[config.mk]
export PLATFORM = ihp-sg13g2
export DESIGN_NAME = reset_sequencer
export DESIGN_NICKNAME = d
export VERILOG_FILES = /design/src/rtl/reset_sequencer_pkg.sv /design/src/rtl/reset_sequencer_sync.sv /design/src/rtl/reset_sequencer.sv
export SDC_FILE = /design/constraint.sdc
export NUM_CORES = 1
export LEC_CHECK = 0
export BUFFER_PORTS_ARGS = -buffer_cell sg13g2_buf_4
export CORE_AREA = 18 18 81 84
export DETAILED_ROUTE_END_ITERATION = 8
export DIE_AREA = 0 0 99 102
export PLACE_DENSITY_LB_ADDON = 0.3
export SLEW_MARGIN = 25
export SYNTH_ARGS = -nofsm -noshare
export SYNTH_HDL_FRONTEND = slang
export SYNTH_SLANG_ARGS = --single-unit
[constraint.sdc]
create_clock -name i_clk -period 1.1 [get_ports i_clk]
set_input_delay 0.055 -clock i_clk [delete_from_list [all_inputs] [get_ports i_clk]]
set_output_delay 0.055 -clock i_clk [all_outputs]
set_load 0.005 [all_outputs]
[src/rtl/reset_sequencer_pkg.sv]
// Shared definitions for the reset sequencer: FSM state encoding and a
// constant-foldable ceil(log2) helper used to size counters and indices.
package reset_sequencer_pkg;

   typedef enum logic [1:0] {
      S_WAIT = 2'd0,   // waiting for the clock source to lock
      S_HOLD = 2'd1,   // lock seen, holding every output asserted
      S_REL  = 2'd2,   // releasing outputs one stage at a time
      S_RUN  = 2'd3    // every output released
   } state_t;

   // Smallest r such that 2**r >= value (0 for value <= 1).
   function automatic int clog2(input int value);
      int r;
      r = 0;
      while ((1 << r) < value) begin
         r = r + 1;
      end
      return r;
   endfunction

endpackage

[src/rtl/reset_sequencer_sync.sv]
// Multi-flop single-bit synchronizer that brings an asynchronous level into
// the i_clk domain. Cleared to 0 by the asynchronous reset so a lock
// indication is never trusted until it has crossed every stage.
module rst_sync #(
   parameter int STAGES = 2
) (
   input  logic i_clk,
   input  logic i_rst,
   input  logic i_d,
   output logic o_q
);

   logic [STAGES-1:0] sync_q;

   // Shift the asynchronous input through the synchronizer chain.
   always_ff @(posedge i_clk or posedge i_rst) begin
      if (i_rst) begin
         sync_q <= '0;
      end else begin
         sync_q <= {sync_q[STAGES-2:0], i_d};
      end
   end

   assign o_q = sync_q[STAGES-1];

endmodule

[src/rtl/reset_sequencer.sv]
// Power-on / soft reset generator. Waits for clock lock, holds all resets for
// HOLD cycles, then releases o_rst[0..N_OUT-1] one after another every
// STAGGER cycles. Lock loss or a soft-reset request re-asserts every output
// on a single edge. All outputs come straight from flops.
module reset_sequencer
   import reset_sequencer_pkg::*;
#(
   parameter int N_OUT   = 4,
   parameter int HOLD    = 16,
   parameter int STAGGER = 4,
   parameter int SYNC    = 2
) (
   input  logic             i_clk,
   input  logic             i_rst,
   input  logic             i_locked,
   input  logic             i_req,
   output logic [N_OUT-1:0] o_rst,
   output logic             o_ready
);

   localparam int CNT_MAX = (HOLD > STAGGER) ? HOLD : STAGGER;
   localparam int CNT_W   = clog2(CNT_MAX + 1);
   localparam int IDX_W   = (N_OUT > 1) ? clog2(N_OUT) : 1;

   localparam logic [CNT_W-1:0] HOLD_LOAD = CNT_W'(HOLD - 1);
   localparam logic [CNT_W-1:0] STAG_LOAD = CNT_W'(STAGGER - 1);
   localparam logic [IDX_W-1:0] IDX_LAST  = IDX_W'(N_OUT - 1);
   localparam logic [N_OUT-1:0] ALL_ON    = {N_OUT{1'b1}};

   state_t            state_q;
   logic [CNT_W-1:0]  cnt_q;
   logic [IDX_W-1:0]  idx_q;
   logic [N_OUT-1:0]  o_rst_q;
   logic              ready_q;
   logic              locked_s;
   logic [N_OUT-1:0]  rel_mask;

   rst_sync #(
      .STAGES (SYNC)
   ) u_lock_sync (
      .i_clk (i_clk),
      .i_rst (i_rst),
      .i_d   (i_locked),
      .o_q   (locked_s)
   );

   // One-hot mask selecting the stage currently being released.
   for (genvar gi = 0; gi < N_OUT; gi++) begin : g_rel_mask
      assign rel_mask[gi] = (idx_q == IDX_W'(gi));
   end

   // Sequencer FSM: lock loss beats a soft request, which beats normal flow.
   always_ff @(posedge i_clk or posedge i_rst) begin
      if (i_rst) begin
         state_q <= S_WAIT;
         cnt_q   <= '0;
         idx_q   <= '0;
         o_rst_q <= ALL_ON;
         ready_q <= 1'b0;
      end else if ((state_q != S_WAIT) && !locked_s) begin
         state_q <= S_WAIT;
         o_rst_q <= ALL_ON;
         ready_q <= 1'b0;
      end else if ((state_q != S_WAIT) && i_req) begin
         state_q <= S_HOLD;
         cnt_q   <= HOLD_LOAD;
         o_rst_q <= ALL_ON;
         ready_q <= 1'b0;
      end else begin
         case (state_q)
            S_WAIT: begin
               o_rst_q <= ALL_ON;
               ready_q <= 1'b0;
               if (locked_s) begin
                  cnt_q   <= HOLD_LOAD;
                  state_q <= S_HOLD;
               end
            end
            S_HOLD: begin
               if (cnt_q == '0) begin
                  o_rst_q[0] <= 1'b0;
                  if (N_OUT == 1) begin
                     ready_q <= 1'b1;
                     state_q <= S_RUN;
                  end else begin
                     idx_q   <= IDX_W'(1);
                     cnt_q   <= STAG_LOAD;
                     state_q <= S_REL;
                  end
               end else begin
                  cnt_q <= cnt_q - CNT_W'(1);
               end
            end
            S_REL: begin
               if (cnt_q == '0) begin
                  o_rst_q <= o_rst_q & ~rel_mask;
                  if (idx_q == IDX_LAST) begin
                     ready_q <= 1'b1;
                     state_q <= S_RUN;
                  end else begin
                     idx_q <= idx_q + IDX_W'(1);
                     cnt_q <= STAG_LOAD;
                  end
               end else begin
                  cnt_q <= cnt_q - CNT_W'(1);
               end
            end
            S_RUN: begin
               o_rst_q <= '0;
               ready_q <= 1'b1;
            end
            default: begin
               state_q <= S_WAIT;
               o_rst_q <= ALL_ON;
               ready_q <= 1'b0;
            end
         endcase
      end
   end

   assign o_rst   = o_rst_q;
   assign o_ready = ready_q;

endmodule
[ihp-sg13g2_excerpts/config.mk]
# From ihp-sg13g2/config.mk (excerpt)
# A value set with ?= is a default, which the design's own settings replace.
export DONT_USE_CELLS += \
sg13g2_lgcp_1 \
sg13g2_sighold \
sg13g2_slgcp_1 \
sg13g2_dfrbp_2
export IO_PLACER_V ?= Metal2
export IO_PLACER_H ?= Metal3
export MIN_ROUTING_LAYER    ?= Metal2
export MAX_ROUTING_LAYER    ?= Metal5
[ihp-sg13g2_excerpts/tech.lef]
# From ihp-sg13g2/lef/sg13g2_tech.lef (excerpt)
LAYER Metal2
  TYPE ROUTING ;
  DIRECTION VERTICAL ;
  PITCH 0.48 ;
  WIDTH 0.20 ;
END Metal2
LAYER Metal3
  TYPE ROUTING ;
  DIRECTION HORIZONTAL ;
  PITCH 0.42 ;
  WIDTH 0.20 ;
END Metal3
LAYER Metal4
  TYPE ROUTING ;
  DIRECTION VERTICAL ;
  PITCH 0.48 ;
  WIDTH 0.20 ;
END Metal4
LAYER Metal5
  TYPE ROUTING ;
  DIRECTION HORIZONTAL ;
  PITCH 0.42 ;
  WIDTH 0.20 ;
END Metal5
# From ihp-sg13g2/lef/sg13g2_stdcell.lef (excerpt)
SITE CoreSite
  CLASS CORE ;
  SIZE 0.48 BY 3.78 ;
END CoreSite
[ihp-sg13g2_excerpts/setRC.tcl]
# From ihp-sg13g2/setRC.tcl (excerpt)
# Resistance in kohm and capacitance in pF, per um of wire. Final timing uses extracted values instead.
set_layer_rc -layer Metal2 -resistance 2.53519E-03 -capacitance 1.69121E-04
set_layer_rc -layer Metal3 -resistance 1.54329E-03 -capacitance 1.82832E-04
set_layer_rc -layer Metal4 -resistance 6.31424E-04 -capacitance 1.66454E-04
set_layer_rc -layer Metal5 -resistance 6.84051E-04 -capacitance 8.57431E-05
set_wire_rc -signal -resistance 2.07259E-03 -capacitance 1.73072E-04
set_wire_rc -clock -resistance 2.48603E-03 -capacitance 1.44812E-04
[ihp-sg13g2_excerpts/cells.lib]
/* Parts of the Liberty data used for synthesis and timing (excerpt, values as in the source). It
   holds, for a selection of cell families, the type with the most instances after synthesis (run
   1). It also covers part of the worst setup path after layout (run 1). Some of that path's arcs
   have their delay table, with only the index points near the path's slews and loads. The other
   tables are samples, cut to their first index points. Other cells, attributes and tables are
   omitted. */
/* ihp-sg13g2/lib/sg13g2_stdcell_typ_1p20V_25C.lib */
library (sg13g2_stdcell_typ_1p20V_25C) {
  delay_model : table_lookup;
  capacitive_load_unit (1,pf);
  leakage_power_unit : "1pW";
  time_unit : "1ns";
  voltage_unit : "1V";
  nom_temperature : 25;
  nom_voltage : 1.2;
  operating_conditions (sg13g2_stdcell_typ_1p20V_25C) {
    process : 1;
    temperature : 25;
    voltage : 1.2;
  }
  lu_table_template (TIMING_DELAY_7x7ds1) {
    variable_1 : input_net_transition;
    variable_2 : total_output_net_capacitance;
  }
  power_lut_template (passive_POWER_7x1ds1) {
    variable_1 : input_transition_time;
  }
  cell (sg13g2_a21oi_1) {
    area : 9.072;
    cell_leakage_power : 114.477;
    pin (Y) {
      direction : "output";
      function : "!((A1*A2)+B1)";
    }
    pin (A1) {
      direction : "input";
      capacitance : 0.00301392;
      rise_capacitance : 0.00298592;
      fall_capacitance : 0.00304192;
    }
    pin (A2) {
      direction : "input";
      capacitance : 0.00304949;
      rise_capacitance : 0.00309582;
      fall_capacitance : 0.00300316;
    }
    pin (B1) {
      direction : "input";
      capacitance : 0.00287829;
      rise_capacitance : 0.0029488;
      fall_capacitance : 0.00280779;
    }
  }
  cell (sg13g2_buf_4) {
    area : 14.5152;
    pin (X) {
      direction : "output";
      function : "A";
      timing () {
        related_pin : "A";
        timing_sense : positive_unate;
        timing_type : combinational;
        cell_fall (TIMING_DELAY_7x7ds1) {
          index_1 ("0.0186, 0.0966");
          index_2 ("0.001, 0.0936");
          values ( \
            "0.0624446, 0.126646", \
            "0.0998451, 0.165055" \
          );
        }
      }
    }
    pin (A) {
      direction : "input";
      capacitance : 0.00370215;
      rise_capacitance : 0.0038592;
      fall_capacitance : 0.00354511;
    }
  }
  cell (sg13g2_dfrbpq_1) {
    area : 48.9888;
    cell_leakage_power : 510.516;
    pin (Q) {
      direction : "output";
      function : "IQ";
      timing () {
        related_pin : "CLK";
        timing_sense : non_unate;
        timing_type : rising_edge;
        cell_fall (TIMING_DELAY_7x7ds1) {
          index_1 ("0.0186, 0.0966, 0.174");
          index_2 ("0.001, 0.0234");
          values ( \
            "0.154285, 0.209118", \
            "0.191894, 0.246853", \
            "0.217177, 0.272107" \
          );
        }
      }
    }
    pin (CLK) {
      direction : "input";
      capacitance : 0.00276968;
      rise_capacitance : 0.00296935;
      fall_capacitance : 0.00253673;
      internal_power () {
        rise_power (passive_POWER_7x1ds1) {
          index_1 ("0.0186, 0.0966, 0.174");
          values ( \
            "0.0110468, 0.0106605, 0.0106869" \
          );
        }
      }
    }
    pin (D) {
      direction : "input";
      capacitance : 0.00141962;
      rise_capacitance : 0.00140953;
      fall_capacitance : 0.00142972;
    }
    pin (RESET_B) {
      direction : "input";
      capacitance : 0.00508666;
      rise_capacitance : 0.00509659;
      fall_capacitance : 0.00507838;
    }
    ff (IQ,IQN) {
      clear : "RESET_B'";
      clocked_on : "CLK";
      next_state : "D";
    }
  }
  cell (sg13g2_inv_1) {
    area : 5.4432;
    cell_leakage_power : 63.0032;
    pin (Y) {
      direction : "output";
      function : "!(A)";
    }
    pin (A) {
      direction : "input";
      capacitance : 0.00286745;
      rise_capacitance : 0.0029192;
      fall_capacitance : 0.00281571;
    }
  }
  cell (sg13g2_nor2_1) {
    area : 7.2576;
    cell_leakage_power : 82.9235;
    pin (Y) {
      direction : "output";
      function : "!(A+B)";
    }
    pin (A) {
      direction : "input";
      capacitance : 0.00304068;
      rise_capacitance : 0.00301218;
      fall_capacitance : 0.00306918;
    }
    pin (B) {
      direction : "input";
      capacitance : 0.00291906;
      rise_capacitance : 0.00299277;
      fall_capacitance : 0.00284534;
    }
  }
  cell (sg13g2_nor3_1) {
    area : 9.072;
    pin (Y) {
      direction : "output";
      function : "!(A+B+C)";
      timing () {
        related_pin : "C";
        timing_sense : negative_unate;
        timing_type : combinational;
        cell_fall (TIMING_DELAY_7x7ds1) {
          index_1 ("0.0186, 0.0966, 0.174");
          index_2 ("0.001, 0.0234");
          values ( \
            "0.0238641, 0.073307", \
            "0.0474234, 0.119443", \
            "0.0598103, 0.153787" \
          );
        }
      }
    }
    pin (A) {
      direction : "input";
      capacitance : 0.00301098;
      rise_capacitance : 0.00297013;
      fall_capacitance : 0.00305182;
    }
    pin (B) {
      direction : "input";
      capacitance : 0.00302226;
      rise_capacitance : 0.00301265;
      fall_capacitance : 0.00303188;
    }
    pin (C) {
      direction : "input";
      capacitance : 0.00289876;
      rise_capacitance : 0.00297618;
      fall_capacitance : 0.00282134;
    }
  }
  cell (sg13g2_nor4_1) {
    area : 10.8864;
    pin (Y) {
      direction : "output";
      function : "!(A+B+C+D)";
      timing () {
        related_pin : "C";
        timing_sense : negative_unate;
        timing_type : combinational;
        cell_rise (TIMING_DELAY_7x7ds1) {
          index_1 ("0.0186, 0.0966");
          index_2 ("0.001, 0.0234");
          values ( \
            "0.0976314, 0.364548", \
            "0.121566, 0.390387" \
          );
        }
      }
    }
    pin (A) {
      direction : "input";
      capacitance : 0.00298675;
      rise_capacitance : 0.0029524;
      fall_capacitance : 0.00302109;
    }
    pin (B) {
      direction : "input";
      capacitance : 0.003003;
      rise_capacitance : 0.00299387;
      fall_capacitance : 0.00301212;
    }
    pin (C) {
      direction : "input";
      capacitance : 0.00297233;
      rise_capacitance : 0.00298617;
      fall_capacitance : 0.00295848;
    }
    pin (D) {
      direction : "input";
      capacitance : 0.00283259;
      rise_capacitance : 0.00292446;
      fall_capacitance : 0.00274073;
    }
  }
  cell (sg13g2_o21ai_1) {
    area : 9.072;
    cell_leakage_power : 126.64;
    pin (Y) {
      direction : "output";
      function : "!((A1+A2)*B1)";
    }
    pin (A1) {
      direction : "input";
      capacitance : 0.00337155;
      rise_capacitance : 0.00346418;
      fall_capacitance : 0.00327892;
    }
    pin (A2) {
      direction : "input";
      capacitance : 0.0033406;
      rise_capacitance : 0.00352754;
      fall_capacitance : 0.00315366;
    }
    pin (B1) {
      direction : "input";
      capacitance : 0.00320963;
      rise_capacitance : 0.00329962;
      fall_capacitance : 0.00311964;
    }
  }
  cell (sg13g2_or4_1) {
    area : 14.5152;
    pin (X) {
      direction : "output";
      function : "(A+B+C+D)";
      timing () {
        related_pin : "A";
        timing_sense : positive_unate;
        timing_type : combinational;
        cell_fall (TIMING_DELAY_7x7ds1) {
          index_1 ("0.0186, 0.0966");
          index_2 ("0.001, 0.0234");
          values ( \
            "0.186325, 0.273292", \
            "0.21251, 0.299456" \
          );
        }
      }
    }
    pin (A) {
      direction : "input";
      capacitance : 0.00258785;
      rise_capacitance : 0.00260102;
      fall_capacitance : 0.00257468;
    }
    pin (B) {
      direction : "input";
      capacitance : 0.00249715;
      rise_capacitance : 0.00253225;
      fall_capacitance : 0.00246206;
    }
    pin (C) {
      direction : "input";
      capacitance : 0.00246439;
      rise_capacitance : 0.00251537;
      fall_capacitance : 0.00241342;
    }
    pin (D) {
      direction : "input";
      capacitance : 0.00238229;
      rise_capacitance : 0.00248657;
      fall_capacitance : 0.00227801;
    }
  }
}
[After elaboration in Yosys (flattened, before gate mapping)]
Index checks and enable logic that the tools add are counted.
Widths: inputs -> output; s select.
Word-level totals
  register bits after elaboration: 16
  bits in latches: 0
  memory bits (writable): 0
  bits in read-only memories: 0
  bits of input ports: 4
  output and inout bits: 5
  logic and storage cells: 73
  memories: 0
Operators by class
  add/sub/neg operators: 2
  multiply operators: 0
  div/mod/pow operators: 0
  $lt $le $gt $ge: 0
  eq/ne operators: 15
  shifts and indexed selects: 0
  multiplexer cells: 28
  bitwise operators: 4
  reduce and logical (&&, ||, !) cells: 17
Operator list (number)
  $mux 5: 5
  $mux 2: 9
  $ne 4x4->1 const B: 4
  $pmux 5 s3: 1
  $mux 4: 3
  $reduce_bool 5->1: 2
  $pmux 3 s3: 1
  $eq 2x2->1 const B: 4
  $ne 2x2->1 const B: 3
  $pmux 2 s3: 1
  $reduce_and 6->1: 1
  $logic_not 5->1: 1
  $mux 1: 5
  $reduce_and 5->1: 1
  $sub 5x1->5 const B: 1
  $and 4x4->4: 1
  $eq 2x1->1 const B: 2
  $logic_not 2->1: 2
  $ne 4x3->1 const B: 1
  $not 4->4: 1
  $pmux 1 s4: 1
  $pmux 2 s2: 1
  $reduce_and 2->1: 2
  $reduce_and 4->1: 1
  9 further kinds: 12

[Depth between registers and ports, before layout]
Gate-level depths: netlist (run 1).
  word-level depth: 7
  gate-level depth with buffers: 5
  depth with buffers taken out: 4

[Cells and area by module]
A second synthesis (run 1) with hierarchy kept.
Second synthesis, totals
  cell total of the unflattened synthesis: 106
  area, all modules: 1629.3 um2
Modules (own cells, without submodules)
  reset_sequencer: times used 1, cells each 103, area an instance 1524.1 um2
  rst_sync: times used 1, cells each 3, area an instance 105.2 um2

[Worst setup path after synthesis (run 1)]
No wires, ideal clock.
  path type: flip-flop to flip-flop
  start point: register cnt_q[0]
  end point: register cnt_q[2]
  setup time: 0.122 ns
  arrival: 0.819 ns
  path slack: 0.159 ns
  cell stages (with the launch flop): 6
  clock period less this slack: 0.941 ns
  cell sequence: dfrbpq_1 or4_1 buf_4 o21ai_1 a21o_2 o21ai_1
On the way
  cells in the longest elaborated chain, start to end: 4
  elaborated cells on any way between the ends: 8
  classes of those cells: 1 x add/sub; 1 x eq/ne; 4 x mux; 2 x reduce/logical
Ends and longest elaborated chain
  from (decl): line reset_sequencer.sv:31  | logic [CNT_W-1:0] cnt_q;
  from (signal assigned): line reset_sequencer.sv:91  | cnt_q <= cnt_q - CNT_W'(1);
  from (signal assigned): line reset_sequencer.sv:105  | cnt_q <= cnt_q - CNT_W'(1);
  $sub 5x1->5 / $logic_not 5->1 (equally long branches)
  $mux 5 (on tied branches): line reset_sequencer.sv:95, reset_sequencer.sv:80
  $pmux 5 s3: line reset_sequencer.sv:70  | case (state_q)
  $mux 5: line reset_sequencer.sv:64  | end else if ((state_q != S_WAIT) && i_req) begin
Several ways; a longest one is shown, not always the timed one.
A chain may end at the register's enable or synchronous reset.

[Final worst setup path (run 1)]
  start point: register cnt_q[3]
  end point: register o_rst_q[0], in the netlist o_rst[0]
On the way
  cells in the longest elaborated chain, start to end: 3
  elaborated cells on any way between the ends: 4
  classes of those cells: 2 x eq/ne; 2 x reduce/logical
Ends and longest elaborated chain
  $logic_not 5->1 *: line reset_sequencer.sv:80, reset_sequencer.sv:95
  $ne 4x4->1 (no line)
  $reduce_and 2->1 (no line) *
  to (signal assigned): line reset_sequencer.sv:96  | o_rst_q <= o_rst_q & ~rel_mask;
  to (decl): line reset_sequencer.sv:33  | logic [N_OUT-1:0] o_rst_q;
Every way passes the cells marked *; elsewhere a longest branch is shown, timed or not.

[Cells and area after synthesis (run 1), for the excerpt's cell types]
Instances and area
  inv_1: number 17, area of all instances 92.5 um2
  dfrbpq_1: number 16, area of all instances 783.8 um2
  o21ai_1: number 11, area of all instances 99.8 um2
  a21oi_1: number 10, area of all instances 90.7 um2
  nor2_1: number 7, area of all instances 50.8 um2
  nor4_1: number 5, area of all instances 54.4 um2
  nor3_1: number 3, area of all instances 27.2 um2
  buf_4: number 1, area of all instances 14.5 um2
  or4_1: number 1, area of all instances 14.5 um2
  types not in the excerpt (15): number 29, area of all instances 348.4 um2
  total: number 100, area of all instances 1576.7 um2

[Worst setup path after layout (run 1), arc by arc]
With extracted wires. A load is pins plus wire; the timer also models wire resistance, so a delay can differ from the table's value at that load.
Start of the path
  path type: flip-flop to flip-flop
  launch clock arrival: 0.1887 ns
Arcs
  dfrbpq_1: timing arc CLK->Q, transitions rise->fall, input wire delay 0.0000 ns, input transition 0.0434 ns, output load 0.0116 pF, cell delay 0.1921 ns
  or4_1: timing arc A->X, transitions fall->fall, input wire delay 0.0001 ns, input transition 0.0439 ns, output load 0.0125 pF, cell delay 0.2394 ns
  buf_4: timing arc A->X, transitions fall->fall, input wire delay 0.0001 ns, input transition 0.0716 ns, output load 0.0398 pF, cell delay 0.1148 ns
  nor4_1: timing arc D->Y, transitions fall->rise, input wire delay 0.0005 ns, input transition 0.0449 ns, output load 0.0045 pF, cell delay 0.1220 ns
  nor3_1: timing arc C->Y, transitions rise->fall, input wire delay 0.0000 ns, input transition 0.1426 ns, output load 0.0040 pF, cell delay 0.0662 ns
  nor4_1: timing arc C->Y, transitions fall->rise, input wire delay 0.0000 ns, input transition 0.0439 ns, output load 0.0031 pF, cell delay 0.1305 ns
End of the path
  arrival: 1.0545 ns
  data required time: 1.1480 ns
  path slack: 0.0936 ns

==> results.cfg, run 1 <==
[clock_network]
htreeDepth = 2
clk_pin_slew_ns = 0.05
root_buffer = buf_2
worstSkewPairLatency_ns = 0.20
clockBufferDepth = 2
postCtsResizedCells = 0
clock-sinks = 16
cts_tree = done
numCtsBuffers = 5

[synthesis]
ys_seq_area_share_pct = 49.71
ys_types = 24
syn_nets = 104
synth_cells = 100
synth.avg_cell_area_sq_um = 15.77
ys_seq_elements = 16
syn_area_sq_um = 1577
synth_warnings = 1

[power_and_ir_drop]
p_leak_uw = 0.1435
total_power_uw = 1044
p_per_area_nw_per_um2 = 578.2
irDropWorstVdd_mv = 5.524

[grt]
grt_max_degree = 9
overflow = 0
antenna_found_initial = 0
grt_pass1_vias = 800
grt_pass1_wl_mm = 4.557
grt_usage_pct = 4.370

[layout]
fin_area_sq_um = 1805
syn_to_final_growth_pct = 14.50
post_route_cells_drive_above_1_share_pct = 15.70
final_util_pct = 45.02
nNetsFinal = 127
antenna_cells = 0
final_common_cell = inv_1
final_cell_mix = inv_1 (17), dfrbpq_1 (16), o21ai_1 (11), a21oi_1 (10)

[job]
drv_cap = 0

[placed_design]
dp_hpwl_mm = 2.048
gp_congestion = 0.4535
io_buffers = 8
preCtsSetupSlack_ns = 0.1129
place_area_sq_um = 1744

[critical_path]
crit_fanout = 8
critPathCaptureType = register
required_ns = 1.15
path_class = reg2reg
arrival_ns = 1.05
cp-start-kind = register

[route]
wl_per_cell_um = 22.02
drc = 0
firstDrtPassIters = 4
ant_nets = 0
dr_total_vias = 771
routed_wl_mm = 2.665
drt-initial-drc-count = 92
vias_per_cell = 6.372

[floorplan]
start_util_pct = 39.32
ios = 9
die_x_um = 99
die_y_um = 102
die-area_sq_um = 10100
nWellTaps = 0
rows = 17
core_sq_um = 4010

[sta]
setup_ws_ns = 0.09356
skew_ns = 0.007316
slew_viol_final = 0
max_freq_mhz = 993.6
finalHoldViolCount = 0
min_period_over_period_pct = 91.49
fin_setup_tns_ns = 0
setup-violations-final = 0
worst-slew-pin-transition_ns = 0.2295
max-slew-margin-rel_pct = 90.85
drv_fanout = 0
rsz0062_at_grt = false
finalCriticalPeriod_ns = 1.006

[status]
status = finished clean

[min_path]
hp-class = in2reg
## cells by family after synthesis
| logic type | synth area share (%) |
|---|---|
| buf+inv | 7.710 |
| simple gates | 22.32 |
| compound gates | 19.33 |
| xor+xnor | 0.9206 |
| flops | 49.71 |
## metrics by stage
stage,hold slack [ns],cells
floorplan,0.08723,100
global placement,0.1477,115
detailed placement,0.1474,115
CTS,0.06255,121
global route,0.05070,121
finish,0.06884,121
## sequential cells by signal, indices dropped and copies added (netlist names)
signal	flops
cnt_q	5
o_rst	4
idx_q	2
state_q	2
u_lock_sync.sync_q	2
o_ready	1
## cell type report
| type | count | area [sq um] |
|---|---|---|
| clock buffers | 5 | 45.36 |
| flip-flops and latches | 16 | 783.8 |
| fillers | 251 | 2205 |
| repair buffers | 19 | 212.3 |
| multi-input cells | 64 | 671.3 |
| inverters | 17 | 92.53 |
## power breakdown
part,switching (uW),internal (uW)
clock network,122,89.5
logic,31.8,19.8
registers,6.13,775
## per-layer routing
metal | vias up | routed length (um) | GRT usage, %
Metal1 | 406 | - | -
Metal2 | 349 | 1340 | 10.91
Metal3 | 16 | 1233 | 6.838
Metal4 | 0 | 91 | 0.1410
Metal5 | - | 0 | 0
## critical path, stage by stage, from the launching register on
cell and delay [ns]:
dfrbpq_1 0.19, or4_1 0.24, buf_4 0.11, nor4_1 0.12, nor3_1 0.07, nor4_1 0.13
## path summary, 6_finish.rpt
kind                                             from               endpoint  slack, ns  depth (start not counted)
worst min register to register  u_lock_sync.sync_q[0]  u_lock_sync.sync_q[1]       0.20                          0
worst max register to register               cnt_q[3]               o_rst[0]       0.09                          5
max in group asynchronous                       i_rst               cnt_q[0]       0.73                          3
min in group asynchronous                       i_rst  u_lock_sync.sync_q[1]       0.08                          2
worst max-delay path                         cnt_q[3]               o_rst[0]       0.09                          5
worst min-delay path                            i_req             state_q[0]       0.07                          3
## synth_stat cells
| cell type | count | area [sq um] |
|---|---|---|
| nand2_1 | 5 | 36.29 |
| dfrbpq_1 | 16 | 783.8 |
| a21oi_1 | 10 | 90.72 |
| nor2_2 | 1 | 10.89 |
| xor2_1 | 1 | 14.52 |
| or3_1 | 1 | 12.70 |
| a21o_1 | 1 | 12.70 |
| a21o_2 | 1 | 14.52 |
| nand3_1 | 2 | 18.14 |
| nand3b_1 | 2 | 25.40 |
| nor4_2 | 2 | 43.55 |
| buf_1 | 2 | 14.52 |
| buf_4 | 1 | 14.52 |
| nor3_1 | 3 | 27.22 |
| nor2b_1 | 2 | 18.14 |
| or4_1 | 1 | 14.52 |
| nor2_1 | 7 | 50.80 |
| nor3_2 | 1 | 16.33 |
| nand2b_1 | 1 | 9.072 |
| a221oi_1 | 6 | 87.09 |
| inv_1 | 17 | 92.53 |
| nor4_1 | 5 | 54.43 |
| and4_1 | 1 | 14.52 |
| o21ai_1 | 11 | 99.79 |
## repair_timing
| item | in CTS | in global routing |
|---|---|---|
| setup buffers | 0 | 0 |
| hold buffers | 1 | 0 |
| hold endpoints to repair | 1 | 0 |
(Power assumes the default switching activity.)
==> run 2: changes to the inputs <==
- BUFFER_PORTS_ARGS: -buffer_cell sg13g2_buf_4 -> default
- DONT_BUFFER_PORTS: default -> 1
==> run 2 against run 1 <==
Compared with the run above: non-clock buffer count shrank 7; clock skew shrank 0.0041 ns; worst hold slack lost 0.012 ns; sequential power is essentially flat; sequential share of layout area grew 2.7 points; clock power grew 2%; fmax shrank 2.7%.
==> results.cfg, run 2 (synthesis results as in run 1) <==
[status]
status = finished clean

[job]
drv_cap = 0

[route]
routed_wl_mm = 2.750
ant_nets = 0
firstDrtPassIters = 4
wl_per_cell_um = 24.12
dr_total_vias = 768
drt-initial-drc-count = 56
drc = 0
vias_per_cell = 6.737

[min_path]
hp-class = in2reg
hold_path_depth = 2
holdPathEnd = cnt_q[0]
hp-start = i_req

[sta]
max-slew-margin-rel_pct = 90.56
rsz0062_at_grt = false
fin_setup_tns_ns = 0
worst-slew-pin-transition_ns = 0.2366
finalCriticalPeriod_ns = 1.035
skew_ns = 0.003238
slew_viol_final = 0
setup-violations-final = 0
min_period_over_period_pct = 94.07
fin_hold_ws_ns = 0.05721
max_freq_mhz = 966.4
finalHoldViolCount = 0
drv_fanout = 0

[placed_design]
io_buffers = 0
dp_hpwl_mm = 2.092
place_area_sq_um = 1622
gp_congestion = 0.4627
dp.cells = 107

[layout]
layout.cells.non_filler = 114
post_route_cells_drive_above_1_share_pct = 9.649
nNetsFinal = 120
antenna_cells = 0
final_common_cell = inv_1
fin_area_sq_um = 1700
final_cell_mix = inv_1 (17), dfrbpq_1 (16), o21ai_1 (11), a21oi_1 (10), buf_1 (9)
top_register = cnt_q
syn_to_final_growth_pct = 7.825
largest_reg_flops = 5

[grt]
grt_pass1_wl_mm = 4.744
grt_pass1_vias = 802
overflow = 0
grt_usage_pct = 4.349
grt_max_degree = 9
antenna_found_initial = 0

[critical_path]
required_ns = 1.14
crit_fanout = 6
cp-start-kind = register
critPathCaptureType = register
arrival_ns = 1.08
r2r_end = idx_q[1]
reg2reg_depth = 5
path_class = reg2reg
r2r_setup_slack_ns = 0.07
r2r_start = cnt_q[3]

[clock_network]
clk_pin_slew_ns = 0.05
root_buffer = buf_2
clock-sinks = 16
htreeDepth = 2
worstSkewPairLatency_ns = 0.19
clockBufferDepth = 2
postCtsResizedCells = 0
cts_tree = done
numCtsBuffers = 5

[floorplan]
die_y_um = 102
core_sq_um = 4010
ios = 9
rows = 17
die-area_sq_um = 10100
die_x_um = 99
start_util_pct = 39.32
nWellTaps = 0

[power_and_ir_drop]
irDropWorstVdd_mv = 3.166
p_leak_uw = 0.1483
p_per_area_nw_per_um2 = 613.3
run 2: routing by layer:
layer	global-route usage, %	share of wire (%)	up-vias	wire length (um)
Metal4	0.04701	1.7	0	47
Metal5	0	0	-	0
Metal2	10.81	51	358	1413
Metal1	-	-	396	-
Metal3	6.912	47	14	1289
run 2: stage by stage:
stage | power, uW | utilization, % | worst slack [ns]
6_report | 1043 | 42.40 | 0.06528
2_1_floorplan | 819.5 | - | 0.1592
3_5_place_dp | 833.1 | 40.45 | 0.07706
4_1_cts | 1047 | 42.40 | 0.06605
3_3_place_gp | 833.0 | 40.45 | 0.1129
5_1_grt | 1082 | 42.40 | 0.01878
run 2: timing repair:
item / 4_1_cts / 5_1_grt
endpoints found under the hold margin: 2 / 0
hold buffers: 2 / 0
setup buffers: 0 / 0
run 2: worst max path at each step:
| stage | startpoint | end | slack (ns) |
|---|---|---|---|
| finish | cnt_q[3] | idx_q[1] | 0.07 |
| global route | cnt_q[3] | idx_q[1] | 0.02 |
| CTS | cnt_q[3] | idx_q[1] | 0.07 |
| detailed placement | cnt_q[3] | idx_q[1] | 0.08 |
| global placement | cnt_q[3] | idx_q[1] | 0.11 |
| floorplan | cnt_q[0] | cnt_q[2] | 0.16 |
run 2: critical path, stage by stage, from the launching register on:
cell and delay [ns]:
dfrbpq_1 0.19, or4_1 0.21, buf_2 0.12, nor3_2 0.15
a21oi_1 0.10, a221oi_1 0.11
run 2: power breakdown:
| group | internal [uW] | switching [uW] |
|---|---|---|
| combinational | 16.8 | 31.1 |
| clock | 89.7 | 125 |
| sequential | 774 | 5.50 |
run 2: layout make-up:
class                   count  area [sq um]
repair buffers             12         107.1
clock buffers               5         45.36
flip-flops and latches     16         783.8
fillers                   251          2310
multi-input cells          64         671.3
inverters                  17         92.53
==> run 3: changes to the inputs <==
- PLACE_DENSITY_LB_ADDON: 0.3 -> default
==> run 3 against run 2 <==
Compared with the run above: critical endpoint unchanged; critical path type unchanged; die area unchanged; combinational power about the same; power is essentially flat.
==> results.cfg, run 3 (synthesis results as in run 1) <==
[grt]
grt_max_degree = 9
grt_usage_pct = 4.276
grt_pass1_wl_mm = 4.658
gr-usage-metal3_pct = 7.321
grt_pass1_vias = 814
grt_busiest_layer = Metal2
grt_use_metal4_pct = 0
overflow = 0
grtUsagemetal2_pct = 10.01
antenna_found_initial = 0

[layout]
post_route_cells_drive_above_1_share_pct = 9.565
antenna_cells = 0
syn_to_final_growth_pct = 8.630
top_register = cnt_q
final_common_cell = inv_1
final_cell_mix = inv_1 (17), dfrbpq_1 (16), o21ai_1 (11), a21oi_1 (10), buf_1 (10)
final_util_pct = 42.71
largest_reg_flops = 5
fill_cells = 249
nNetsFinal = 121

[critical_path]
critical_path.slowest_cell = or4_1
required_ns = 1.15
path_cells = or4_1 > buf_4 > nor3_2 > a21oi_1 > a221oi_1
arrival_ns = 1.08
r2r_start = cnt_q[3]
critPathCaptureType = register
crit_start = cnt_q[3]
crit_fanout = 8
cp.buffers_inverters = 1
crit_family = simple AND/OR/NAND/NOR gates
cp-start-kind = register
critical_path.max_stage_delay_ns = 0.25
path_class = reg2reg

[placed_design]
io_buffers = 0
dp_hpwl_mm = 2.043
gp_congestion = 0.4578

[floorplan]
die_x_um = 99
start_util_pct = 39.32
rows = 17
core_sq_um = 4010
die-area_sq_um = 10100
ios = 9
nWellTaps = 0
die_y_um = 102

[clock_network]
clk_pin_slew_ns = 0.05
root_buffer = buf_2
htreeDepth = 2
cts_tree = done
numCtsBuffers = 5
clock-sinks = 16
worstSkewPairLatency_ns = 0.19
clockBufferDepth = 2

[route]
dr_total_vias = 805
wl_per_cell_um = 23.66
vias_per_cell = 7.000
drt-initial-drc-count = 67
routed_wl_mm = 2.721
firstDrtPassIters = 4
ant_nets = 0
drc = 0

[sta]
setup-violations-final = 0
max-slew-margin-rel_pct = 91.29
finalHoldViolCount = 0
worst-slew-pin-transition_ns = 0.2184
min_period_over_period_pct = 93.50
drv_fanout = 0
finalCriticalPeriod_ns = 1.028
max_freq_mhz = 972.3
fin_setup_tns_ns = 0
slew_viol_final = 0
skew_ns = 0.0008743

[power_and_ir_drop]
p_leak_uw = 0.1486
clkPwrFrac_pct = 20.6
internal_power_uw = 880.8
irDropWorstVdd_mv = 3.881
p_switching_uw = 161.8
p_per_area_nw_per_um2 = 608.8
p_sw_share_pct = 15.52
seqPwrFrac_pct = 74.8
p_comb_share_pct = 4.6

[job]
drv_cap = 0

[min_path]
hp-class = in2async

[status]
status = finished clean
## run 3: cell count changes in the layout (fill, tap and decap cells not counted), sizes merged
cell / delta
buf: +1
## run 3: power by group through the flow
| stage | Sequential, uW | Combinational (uW) | Clock, uW |
|---|---|---|---|
| finish | 780 | 47.9 | 215 |
| global route | 779 | 54.0 | 248 |
| global placement | 790 | 42.5 | 0 |
| detailed placement | 791 | 43.1 | 0 |
| CTS | 780 | 45.6 | 221 |
| floorplan | 789 | 30.8 | 0 |
## run 3: path summary, 6_finish.rpt
kind | end | slack (ns) | cells past startpoint
worst min-delay path | u_lock_sync.sync_q[0] | 0.02 | 1
worst max-delay path | idx_q[1] | 0.07 | 5
worst max register to register | idx_q[1] | 0.07 | 5
worst min register to register | u_lock_sync.sync_q[1] | 0.20 | 0
max in group asynchronous | o_ready | 0.80 | 2
min in group i_clk | cnt_q[0] | 0.05 | 2
## run 3: layout make-up
class	instances	area, sq um	share of cell area (%)
Inverter	17	92.53	5.403
Clock buffer	5	45.36	2.648
Timing Repair Buffer	13	119.8	6.992
Sequential cell	16	783.8	45.76
Multi-Input combinational cell	64	671.3	39.19
## run 3: what timing repair did
item                                   in CTS  in global routing
resized for setup                           0                  0
setup endpoints to repair                   0                  7
endpoints found under the hold margin       1                  1
setup buffers                               0                  2
hold buffers                                1                  1
## run 3: routing by layer
| layer | part of all wire [%] | wire (um) |
|---|---|---|
| Metal5 | 0 | 0 |
| Metal4 | 2.8 | 75 |
| Metal2 | 50 | 1351 |
| Metal3 | 48 | 1294 |
## run 3: worst register-to-register path: stages (launching register included)
cell,delay (ns)
dfrbpq_1,0.19
or4_1,0.25
buf_4,0.12
nor3_2,0.13
a21oi_1,0.10
a221oi_1,0.10
## run 3: metrics by stage
stage	instance area [sq um]	std cells	total power [uW]	hold slack [ns]	worst slack (ns)
detailed placement	1620	106	833.6	0.08742	0.04433
global placement	1620	106	832.9	0.08738	0.09385
CTS	1682	112	1046	0.01273	0.04657
global route	1713	115	1082	0.01543	-0.005127
finish	1713	115	1043	0.02033	0.07155
floorplan	1577	100	819.5	0.08723	0.1592
